===== config.mk =====
export PLATFORM = ihp-sg13g2
export DESIGN_NAME = oled_pixel_streamer
export DESIGN_NICKNAME = d
export VERILOG_FILES = /design/src/rtl/oled_pkg.sv /design/src/rtl/oled_pixel_streamer_spi_shift16.sv /design/src/rtl/oled_pixel_streamer.sv
export SDC_FILE = /design/constraint.sdc
export NUM_CORES = 1
export LEC_CHECK = 0
export ABC_AREA = 1
export BUFFER_PORTS_ARGS = -buffer_cell sg13g2_buf_4
export CORE_MARGIN = 30
export CORE_UTILIZATION = 40
export CTS_CLUSTER_DIAMETER = 50
export DETAILED_ROUTE_END_ITERATION = 10
export PLACE_DENSITY = 0.65
export SETUP_SLACK_MARGIN = 0.3
export SYNTH_ARGS = -nofsm -noshare
export SYNTH_HDL_FRONTEND = slang
export SYNTH_HIERARCHICAL = 1
export SYNTH_SLANG_ARGS = --single-unit

===== constraint.sdc =====
create_clock -name clk -period 1.5 [get_ports clk]
set_input_delay 0.225 -clock clk [delete_from_list [all_inputs] [get_ports clk]]
set_output_delay 0.225 -clock clk [all_outputs]
set_load 0.05 [all_outputs]

===== src/rtl/oled_pkg.sv =====
// Shared definitions for the OLED pixel streamer and the pixel renderers that feed it:
// frame geometry defaults, RGB565 colour type and the streamer FSM encoding.
package oled_pkg;

  localparam int OLED_WIDTH  = 96;
  localparam int OLED_HEIGHT = 64;
  localparam int RGB565_W    = 16;
  localparam int X_W         = 7;
  localparam int Y_W         = 6;

  typedef logic [RGB565_W-1:0] rgb565_t;

  typedef enum logic [1:0] {
    ST_IDLE  = 2'd0,
    ST_LOAD  = 2'd1,
    ST_SHIFT = 2'd2,
    ST_DONE  = 2'd3
  } oled_state_e;

  // Renderers build colours from 5/6/5-bit channels.
  function automatic rgb565_t rgb565_pack(input logic [4:0] r, input logic [5:0] g,
                                          input logic [4:0] b);
    return {r, g, b};
  endfunction

endpackage


===== src/rtl/oled_pixel_streamer_spi_shift16.sv =====
// 16-bit MSB-first serializer, SPI mode 3: sclk idles high, each bit spends CLK_DIV
// cycles low (data changes here) then CLK_DIV cycles high (display samples on the rise).
module spi_shift16
  import oled_pkg::*;
#(
  parameter int CLK_DIV = 1
) (
  input  logic                clk,
  input  logic                reset_n,
  input  logic                load,
  input  logic [RGB565_W-1:0] data,
  output logic                sclk,
  output logic                mosi,
  output logic                bit_done,
  output logic [3:0]          bit_idx
);

  localparam int TW = (CLK_DIV > 1) ? $clog2(CLK_DIV) : 1;
  localparam logic [TW-1:0] T_LAST = TW'(CLK_DIV - 1);

  logic                active_q;
  logic                sclk_q;
  logic [RGB565_W-1:0] sr_q;
  logic [TW-1:0]       timer_q;
  logic [3:0]          bit_q;
  logic                phase_end;

  assign phase_end = (timer_q == T_LAST);
  assign bit_done  = active_q & sclk_q & phase_end;
  assign sclk      = sclk_q;
  assign mosi      = sr_q[RGB565_W-1];
  assign bit_idx   = bit_q;

  // The register shifts once more after bit 0, so mosi returns to 0 between words.
  always_ff @(posedge clk) begin
    if (!reset_n) begin
      active_q <= 1'b0;
      sclk_q   <= 1'b1;
      sr_q     <= '0;
      timer_q  <= '0;
      bit_q    <= '0;
    end else if (load) begin
      active_q <= 1'b1;
      sclk_q   <= 1'b0;
      sr_q     <= data;
      timer_q  <= '0;
      bit_q    <= 4'd15;
    end else if (active_q) begin
      if (!phase_end) begin
        timer_q <= timer_q + TW'(1);
      end else begin
        timer_q <= '0;
        if (!sclk_q) begin
          sclk_q <= 1'b1;
        end else begin
          sr_q <= {sr_q[RGB565_W-2:0], 1'b0};
          if (bit_q == 4'd0) begin
            active_q <= 1'b0;
          end else begin
            sclk_q <= 1'b0;
            bit_q  <= bit_q - 4'd1;
          end
        end
      end
    end
  end

endmodule


===== src/rtl/oled_pixel_streamer.sv =====
// Streams one WIDTH x HEIGHT frame of RGB565 pixels to an OLED over SPI, asking an
// external renderer for each pixel by presenting (x,y) for one LOAD cycle.
module oled_pixel_streamer
  import oled_pkg::*;
#(
  parameter int WIDTH   = OLED_WIDTH,
  parameter int HEIGHT  = OLED_HEIGHT,
  parameter int CLK_DIV = 1
) (
  input  logic                clk,
  input  logic                reset_n,
  input  logic                frame_start,
  output logic [X_W-1:0]      x,
  output logic [Y_W-1:0]      y,
  input  logic [RGB565_W-1:0] oled_data,
  output logic                busy,
  output logic                frame_done,
  output logic                spi_cs_n,
  output logic                spi_sclk,
  output logic                spi_mosi,
  output logic                spi_dc,
  output oled_state_e         dbg_state
);

  localparam logic [X_W-1:0] X_LAST = X_W'(WIDTH - 1);
  localparam logic [Y_W-1:0] Y_LAST = Y_W'(HEIGHT - 1);

  oled_state_e    state_q;
  logic [X_W-1:0] x_q;
  logic [Y_W-1:0] y_q;
  logic           busy_q;
  logic           cs_n_q;
  logic           done_q;

  logic           shift_load;
  logic           bit_done;
  logic [3:0]     bit_idx;
  logic           word_done;

  assign shift_load = (state_q == ST_LOAD);
  assign word_done  = bit_done && (bit_idx == 4'd0);

  spi_shift16 #(
    .CLK_DIV (CLK_DIV)
  ) u_shift (
    .clk      (clk),
    .reset_n  (reset_n),
    .load     (shift_load),
    .data     (oled_data),
    .sclk     (spi_sclk),
    .mosi     (spi_mosi),
    .bit_done (bit_done),
    .bit_idx  (bit_idx)
  );

  // frame_done is raised on the edge leaving DONE, so it is seen in the first idle
  // cycle; a frame_start held through that cycle begins the next frame immediately.
  always_ff @(posedge clk) begin
    if (!reset_n) begin
      state_q <= ST_IDLE;
      x_q     <= '0;
      y_q     <= '0;
      busy_q  <= 1'b0;
      cs_n_q  <= 1'b1;
      done_q  <= 1'b0;
    end else begin
      done_q <= 1'b0;
      unique case (state_q)
        ST_IDLE: begin
          if (frame_start) begin
            state_q <= ST_LOAD;
            x_q     <= '0;
            y_q     <= '0;
            busy_q  <= 1'b1;
            cs_n_q  <= 1'b0;
          end
        end
        ST_LOAD: state_q <= ST_SHIFT;
        ST_SHIFT: begin
          if (word_done) begin
            if (x_q < X_LAST) begin
              x_q     <= x_q + X_W'(1);
              state_q <= ST_LOAD;
            end else if (y_q < Y_LAST) begin
              x_q     <= '0;
              y_q     <= y_q + Y_W'(1);
              state_q <= ST_LOAD;
            end else begin
              state_q <= ST_DONE;
            end
          end
        end
        ST_DONE: begin
          state_q <= ST_IDLE;
          done_q  <= 1'b1;
          busy_q  <= 1'b0;
          cs_n_q  <= 1'b1;
          x_q     <= '0;
          y_q     <= '0;
        end
        default: state_q <= ST_IDLE;
      endcase
    end
  end

  // Every word is pixel data; command bytes are sent by other logic.
  assign spi_dc     = 1'b1;
  assign x          = x_q;
  assign y          = y_q;
  assign busy       = busy_q;
  assign frame_done = done_q;
  assign spi_cs_n   = cs_n_q;
  assign dbg_state  = state_q;

endmodule


* After elaboration in Yosys (flattened, before gate mapping)
Cells that the tools add are included.
** Storage, ports and cells
- Register bits after elaboration :: 41
- Bits of input ports :: 19
- Output and inout port bits :: 21
- Word-level logic and storage cells :: 86
** Operators by class
- Add/subtract/negate cells :: 4
- $lt $le $gt $ge :: 2
- Eq/ne operators :: 10
- Mux-type cells :: 40
- Bitwise logic cells :: 4
- Reduce and logical (&&, ||, !) cells :: 15
** Operators by type and width (count)
- two-way mux 16 bit :: 4
- two-way mux 7 bit :: 4
- two-way mux 6 bit :: 4
- one-hot mux 7 bit (3 select lines) :: 1
- two-way mux 4 bit :: 5
- one-hot mux 6 bit (3 select lines) :: 1
- two-way mux 1 bit :: 14
- inequality test 2 bit, second input constant :: 6
- two-way mux 2 bit :: 4
- one-hot mux 2 bit (4 select lines) :: 1
- AND reduction 4 bit :: 2
- adder 7 x 1 -> 7 bit, second input constant :: 1
- less-than comparator 7 bit, second input constant :: 1
- adder 6 x 1 -> 6 bit, second input constant :: 1
- less-than comparator 6 bit, second input constant :: 1
- AND reduction 2 bit :: 3
- nonzero test 2 bit :: 3
- AND reduction 5 bit :: 1
- equality test 2 bit, second input constant :: 2
- logical NOT 4 bit :: 1
- one-hot mux 1 bit (2 select lines) :: 2
- subtractor 4 x 1 -> 4 bit, second input constant :: 1
- inequality test 3 bit, second input constant :: 1
- AND reduction 3 bit :: 1
- other kinds (8) :: 10

* Depth between registers and ports, before layout
Gate-level depths: netlist (run 1).
- Word-level depth :: 6
- Mapped depth :: 13

* Hierarchy
The synthesis (run 1) kept the hierarchy.
** Modules (own cells, without submodules)
- spi_shift16 :: instances 1, cells each 124, area an instance 2019.0 µm²
- oled_pixel_streamer :: instances 1, cells each 141, area an instance 1948.7 µm²

* Worst setup path after synthesis (run 1)
Ideal clock, no wire load.
- Path type :: register to register
- From :: register u_shift.sclk_q, in the netlist u_shift/sclk
- To :: register y_q[0], in the netlist y[0]
- Setup time :: 0.119 ns
- Arrival :: 1.308 ns
- Required time :: 1.381 ns
- Setup slack :: 0.073 ns
- Stages on the path, launching flop included :: 14
- Buffers on the path :: 1
- Cell sequence :: dfrbpq_1 > nand2_2 > inv_2 > buf_2 > inv_2 > nor2_2 > nand3_1 > nand2_2 > nand3_1 > nor2_2 > nand2_2 > inv_2 > nor2_1 > nor2_2
** Between the ends
- Word-level cells in the longest chain between the ends :: 5
** RTL lines
- from (decl) :: RTL line oled_pixel_streamer_spi_shift16.sv:22 : logic sclk_q;
- from (signal assigned) :: RTL line oled_pixel_streamer_spi_shift16.sv:38 : sclk_q <= 1'b1;
- from (signal assigned) :: RTL line oled_pixel_streamer_spi_shift16.sv:44 : sclk_q <= 1'b0;
- from (signal assigned) :: RTL line oled_pixel_streamer_spi_shift16.sv:54 : sclk_q <= 1'b1;
- AND 1 bit (2 in series) :: RTL line oled_pixel_streamer_spi_shift16.sv:29 : assign bit_done = active_q & sclk_q & phase_end;
- net bit_done :: RTL line oled_pixel_streamer.sv:36 : logic bit_done;
- logical AND 1 bit :: RTL line oled_pixel_streamer.sv:41 : assign word_done = bit_done && (bit_idx == 4'd0);
- inequality test 2 bit (no source line)
- AND reduction 5 bit (no source line)
- to (signal assigned) :: RTL line oled_pixel_streamer.sv:86 : y_q <= y_q + Y_W'(1);
- to (decl) :: RTL line oled_pixel_streamer.sv:30 : logic [Y_W-1:0] y_q;
The timed path passes the listed nets, and every way through them passes these cells.
A chain may end at the register's enable or synchronous reset.

* Worst setup path after layout (run 1)
Same ends and word-level chain as after synthesis.

==> reports/metrics.cfg, run 1 <==
[power_and_ir_drop]
pwr-share-comb_pct = 25.2
power.density_nw_per_um2 = 582.6
p_leak_nw = 310.4
p_int_mw = 2.195
switching_share_pct = 26.88
clock_power_share_pct = 17.5
p_total_mw = 3.002
seqPwrFrac_pct = 57.3
p_sw_mw = 0.8070
vdd_drop_max_v = 0.003716

[logic_synthesis]
netlist_instances = 265
yosysSeqAreaShare_pct = 49.39
ys_top_cells_by_area = dfrbpq_1 (49%), a21oi_1 (8.0%), nand2_1 (7.1%)
synth_most_common_cell = dfrbpq_1
yosysTopAreaCellShare_pct = 49.39
synth_area_um2 = 3968
postSynthAreaPerCell_um2 = 14.97
ys_ff_latch = 40
ys_warn_count = 4
synth_cell_types = 25
yosysTopAreaCell = dfrbpq_1
synth_ff_type = dfrbpq_1
yosys-top-cells-count = dfrbpq_1 (40), nand2_1 (39), a21oi_1 (35), nand3_1 (26), inv_1 (20)

[drt]
vias = 1957
vias_per_cell = 5.219
wirelength_mm = 7.846
drt_iter0_drc = 125
wl_metal4_um = 220
ant_nets = 0
metal3_length_mm = 3.482
drcViolationCount = 0
wl_per_cell_um = 20.92
firstDrtPassIters = 4
metal2Wirelength_mm = 4.142

[finish]
finalNetCount = 389
drive_above_1_share_pct = 26.40
multi_input_area_um2 = 1740
fillCellCount = 588
finalInstanceArea_um2 = 5153
syn_to_final_growth_pct = 29.86
utilization_pct = 52.77
ff_latch_area_um2 = 1969
fin_cells = 375
antennaDiodeCount = 0

[floorplanning]
num_tap_cells = 0
initial_core_util_pct = 40.64
die_h_um = 159.6
rows = 26
die_area_um2 = 25470
num_io_pins = 40
die_x_um = 159.6
core_um2 = 9765

[placed_design]
post-place-cells = 347
place_ws_ps = 242.6
portBuffers = 38
dp_hpwl_mm = 5.903
gp_congestion = 0.5083
place_area_um2 = 4797

[clock_network]
cts-hold-fix-buffers = 0
clockRootBuffer = buf_4
clkTransAtPathRegs_ps = 40
cts_made_buffers = 9
clockBufferDepth = 2
insertion_delay_ps = 230
clock-sinks = 40
h-tree-depth = 3
cts_tree = done

[outcome]
status = finished clean

[worst_setup_path]
critPathCaptureType = flip-flop
timing.rr.end = y[0]
worstPathRequired_ps = 1610
arrival_ps = 1330
worst-r2r-cell-count = 12
crit_type = flip-flop to flip-flop
r2r_setup_slack_ps = 280
cp_max_fo = 7
cp-start-kind = flip-flop
reg2reg_from = u_shift/sclk

[timing]
finClkSkew_ps = 4.109
slew_viol_final = 0
period_needed_ps = 1217
clock.fmax_ghz = 0.8215
setup-tns-final_ps = 0
period_share_pct = 81.15
rsz0062_at_grt = true
max_slew_margin_pct = 91.60
finalHoldViolations = 0
whs_ps = 171.1
drv_fanout = 0
finalWorstSetupSlack_ps = 282.7
tightest_slew_ps = 210.5
setup_violations = 0

[global_route]
grt_pass1_wl_mm = 11.91
track_usage_pct = 4.144
grt_pass1_vias = 1920
overflow = 0
antenna_found_initial = 0
grt_max_degree = 9

[job]
max_cap_viol_count = 0

[worst_hold_path]
min_from = reset_n
hold_end = u_shift/sr_q[9]
min_path_type = input pin to flip-flop
min_path_cells = 3

cells in the final DEF, fill, tap and decap left out, drive strengths merged:
cell type,Yosys,layout
buf,10,81
nand2,51,51
tiehi,2,41
dfrbpq,40,40
a21oi,35,35
inv,27,27
nand3,26,26
nor2,22,22
o21ai,12,12
a22oi,12,12
nor2b,11,11
nand2b,6,6
nor3,5,5
xor2,3,3
xnor2,1,1
a21o,1,1
nand4,1,1
worst max path at each step:
stage	startpoint	endpoint	depth (start not counted)
2_1_floorplan	u_shift/sclk	y[0]	13
3_3_place_gp	u_shift/active_q	y[0]	12
3_5_place_dp	u_shift/active_q	y[1]	12
4_1_cts	x[1]	y[1]	11
5_1_grt	u_shift/active_q	y[0]	12
6_report	u_shift/sclk	y[0]	12
final cells by class:
type	count	share of cell area (%)
tie	41	5.775
sequential	40	38.20
clock buffer	16	3.521
multi-input combinational	186	33.77
inverter	27	3.662
timing repair buffer	65	15.07
per-layer routing:
layer	part of all wire, %	GRT usage, %
Metal2	53	10.26
Metal3	44	6.660
Metal4	2.8	0.05228
Metal5	0	0
power by group through the flow:
stage               logic, mW  clock network (mW)  registers [mW]
floorplan               0.428                   0            1.81
global placement        0.681                   0            1.73
detailed placement      0.693                   0            1.73
CTS                     0.701               0.551            1.71
global route            0.826               0.589            1.73
finish                  0.757               0.526            1.72
worst max-delay path, stage by stage (launching register included):
cell	delay, ps
dfrbpq_2	200
nand2_2	80
inv_4	40
inv_4	20
nor2_2	40
nand3_1	90
nand2_2	50
nand3_1	130
nor2_2	180
nand2_2	120
inv_2	60
nor2_2	40
nor2_2	50
timing repair:
item,4_1_cts,5_1_grt
resized for setup,3,17
hold endpoints to repair,0,0
pin swaps,3,8
setup buffers,2,10
endpoints found under the setup margin,24,12
kinds of logic after synthesis:
| family | count (synthesis) | share of synthesized area [%] |
|---|---|---|
| XOR/XNOR | 4 | 1.463 |
| AO/OA/AOI/OAI | 60 | 14.35 |
| other | 2 | 0.3658 |
| buffers and inverters | 37 | 7.820 |
| AND/OR/NAND/NOR | 122 | 26.61 |
| flip-flops | 40 | 49.39 |
state kept, by name, summed over array words and instances (netlist names):
| signal | count |
|---|---|
| u_shift/sr_q | 16 |
| x | 7 |
| y | 6 |
| u_shift/bit_idx | 4 |
| dbg_state | 2 |
| busy | 1 |
| frame_done | 1 |
| spi_cs_n | 1 |
| u_shift/active_q | 1 |
| u_shift/sclk | 1 |
No activity file was read; power rests on OpenSTA's default activity.
==> inputs of run 2 (changes only) <==
--- a/config.mk
+++ b/config.mk
@@ -11,7 +11,7 @@
 export CORE_UTILIZATION = 40
 export CTS_CLUSTER_DIAMETER = 50
 export DETAILED_ROUTE_END_ITERATION = 10
-export PLACE_DENSITY = 0.65
+export PLACE_DENSITY = 0.67
 export SETUP_SLACK_MARGIN = 0.3
 export SYNTH_ARGS = -nofsm -noshare
 export SYNTH_HDL_FRONTEND = slang
==> constraint.sdc (replaced) <==
create_clock -name clk -period 1.1 [get_ports clk]
set_input_delay 0.165 -clock clk [delete_from_list [all_inputs] [get_ports clk]]
set_output_delay 0.165 -clock clk [all_outputs]
set_load 0.05 [all_outputs]
==> reports/metrics.cfg, run 2 (synthesized netlist as in run 1, its figures left out) <==
[clock_network]
cts_made_buffers = 9
clkTransAtPathRegs_ps = 50
clock-sinks = 40
clockRootBuffer = buf_4
cts_tree = done
clockBufferDepth = 2
h-tree-depth = 3
insertion_delay_ps = 230

[placed_design]
dp_hpwl_mm = 6.124
portBuffers = 38
gp_congestion = 0.5012
place_ws_ps = -38.58

[worst_setup_path]
cp-start-kind = flip-flop
worst-r2r-cell-count = 11
reg2reg_from = u_shift/sclk
cp_max_fo = 7
worstPathRequired_ps = 1210
crit_type = flip-flop to flip-flop
timing.rr.end = y[2]
r2r_setup_slack_ps = -50
max_stage_delay_ps = 200
path_cells = nand2_2 > inv_4 > inv_4 > nor2_2 > nand3_1 > nand2_2 > nand3_1 > nor2_2 > nand2_2 > nand2_1 > a21oi_1
crit_family = simple AND/OR/NAND/NOR gates
critPathCaptureType = flip-flop
slowest_stage = dfrbpq_2
arrival_ps = 1260
crit_path_frequent_cell = nand2_2
critPathBufInv = 2

[outcome]
status = finished with violations
violations = setup timing

[timing]
drv_fanout = 0
finalWorstSetupSlack_ps = -53.07
max_slew_margin_pct = 92.32
period_needed_ps = 1153
clock.fmax_ghz = 0.8673
setup-tns-final_ps = -332.0
setup_violations = 12
slew_viol_final = 0
finClkSkew_ps = 7.773
finalHoldViolations = 0
tightest_slew_ps = 192.6
period_share_pct = 104.8
rsz0062_at_grt = true

[finish]
largest_register = u_shift/sr_q
drive_above_1_share_pct = 35.90
final_cell_mix = buf_1 (46), tiehi (41), buf_4 (35)
final_common_cell = buf_1
fillCellCount = 526
largest_register_ffs = 16
syn_to_final_growth_pct = 52.35
antennaDiodeCount = 0
finalNetCount = 429

[drt]
wirelength_mm = 8.457
vias_per_cell = 5.041
drcViolationCount = 0
drt_iter0_drc = 91
wl_per_cell_um = 20.38
firstDrtPassIters = 4
vias = 2092
ant_nets = 0

[floorplanning]
die_area_um2 = 25470
die_x_um = 159.6
die_h_um = 159.6
core_um2 = 9765
num_io_pins = 40
initial_core_util_pct = 40.64
rows = 26
num_tap_cells = 0

[power_and_ir_drop]
clock_power_share_pct = 16.2
seqPwrFrac_pct = 51.3
p_leak_nw = 280.1
p_sw_mw = 1.211
power.density_nw_per_um2 = 752.1
pwr-share-comb_pct = 32.6
vdd_drop_max_v = 0.006261
p_int_mw = 3.336
p_total_mw = 4.547
switching_share_pct = 26.62

[global_route]
grt_pass1_vias = 2143
track_usage_pct = 4.522
grt_max_degree = 9
grt_pass1_wl_mm = 13.16
overflow = 0
antenna_found_initial = 0

[worst_hold_path]
min_from = reset_n
min_path_type = input pin to flip-flop
min_path_cells = 2
hold_end = u_shift/sclk

[job]
max_cap_viol_count = 0

-- run 2: cell count changes in the layout (fill, tap and decap cells not counted), moves of 8 or more --
| cell | change |
|---|---|
| dfrbpq_1 | -10 |
| buf_4 | -13 |
| a21oi_2 | +8 |
| buf_1 | +17 |
| a21oi_1 | -8 |
| dfrbpq_2 | +10 |
| buf_8 | +27 |
-- run 2: final cells by class --
class / instances / area, um2 / area share, %
Tie cell: 41 / 297.6 / 4.922
Inverter: 27 / 188.7 / 3.121
Sequential cell: 40 / 1987 / 32.86
Timing Repair Buffer: 105 / 1575 / 26.05
Multi-Input combinational cell: 186 / 1816 / 30.04
Clock buffer: 16 / 181.4 / 3.001
-- run 2: per-stage QoR --
stage / cells / hold WS, ps / cell area (um2) / utilization (%)
floorplan: 304 / 230.4 / 4424 / -
global route: 415 / 68.86 / 6046 / 61.91
global placement: 371 / 291.5 / 5051 / 51.73
finish: 415 / 89.96 / 6046 / 61.91
detailed placement: 371 / 292.7 / 5051 / 51.73
CTS: 405 / 81.69 / 5723 / 58.60
-- run 2: worst max-delay path by stage --
stage	from	endpoint	slack, ps	cells after the start
floorplan	u_shift/sclk	y[0]	-170	13
global placement	u_shift/sclk	y[1]	8	12
detailed placement	u_shift/sclk	y[2]	-40	11
CTS	u_shift/active_q	y[2]	-40	11
global route	u_shift/sclk	y[3]	-160	10
finish	u_shift/sclk	y[2]	-50	11
-- run 2: worst register-to-register path: stages, from the launching register on --
cell	delay (ps)
dfrbpq_2	200
nand2_2	70
inv_4	40
inv_4	20
nor2_2	40
nand3_1	90
nand2_2	50
nand3_1	130
nor2_2	170
nand2_2	120
nand2_1	50
a21oi_1	70
-- run 2: power groups by stage --
stage	sequential [mW]	clock, mW	combinational (mW)
final	2.33	0.735	1.48
after global routing	2.34	0.821	1.59
after CTS	2.33	0.770	1.30
after detailed placement	2.34	0	1.05
after global placement	2.34	0	1.04
after floorplan	2.48	0	0.669
-- run 2: repair_timing --
item,CTS,global route
pin swaps,15,8
gates resized for setup,57,31
setup buffers,18,10
cloned,0,0
hold buffers,0,0
setup endpoints to repair,47,50
-- run 2: layer usage --
metal   part of all wire [%]  wire length [um]  global-route usage [%]  up-vias
Metal4                   1.5               125                       0        0
Metal1                     -                 -                       -     1169
Metal2                    57              4831                   11.92      898
Metal3                    41              3499                   6.755       25
Metal5                     0                 0                       0        -
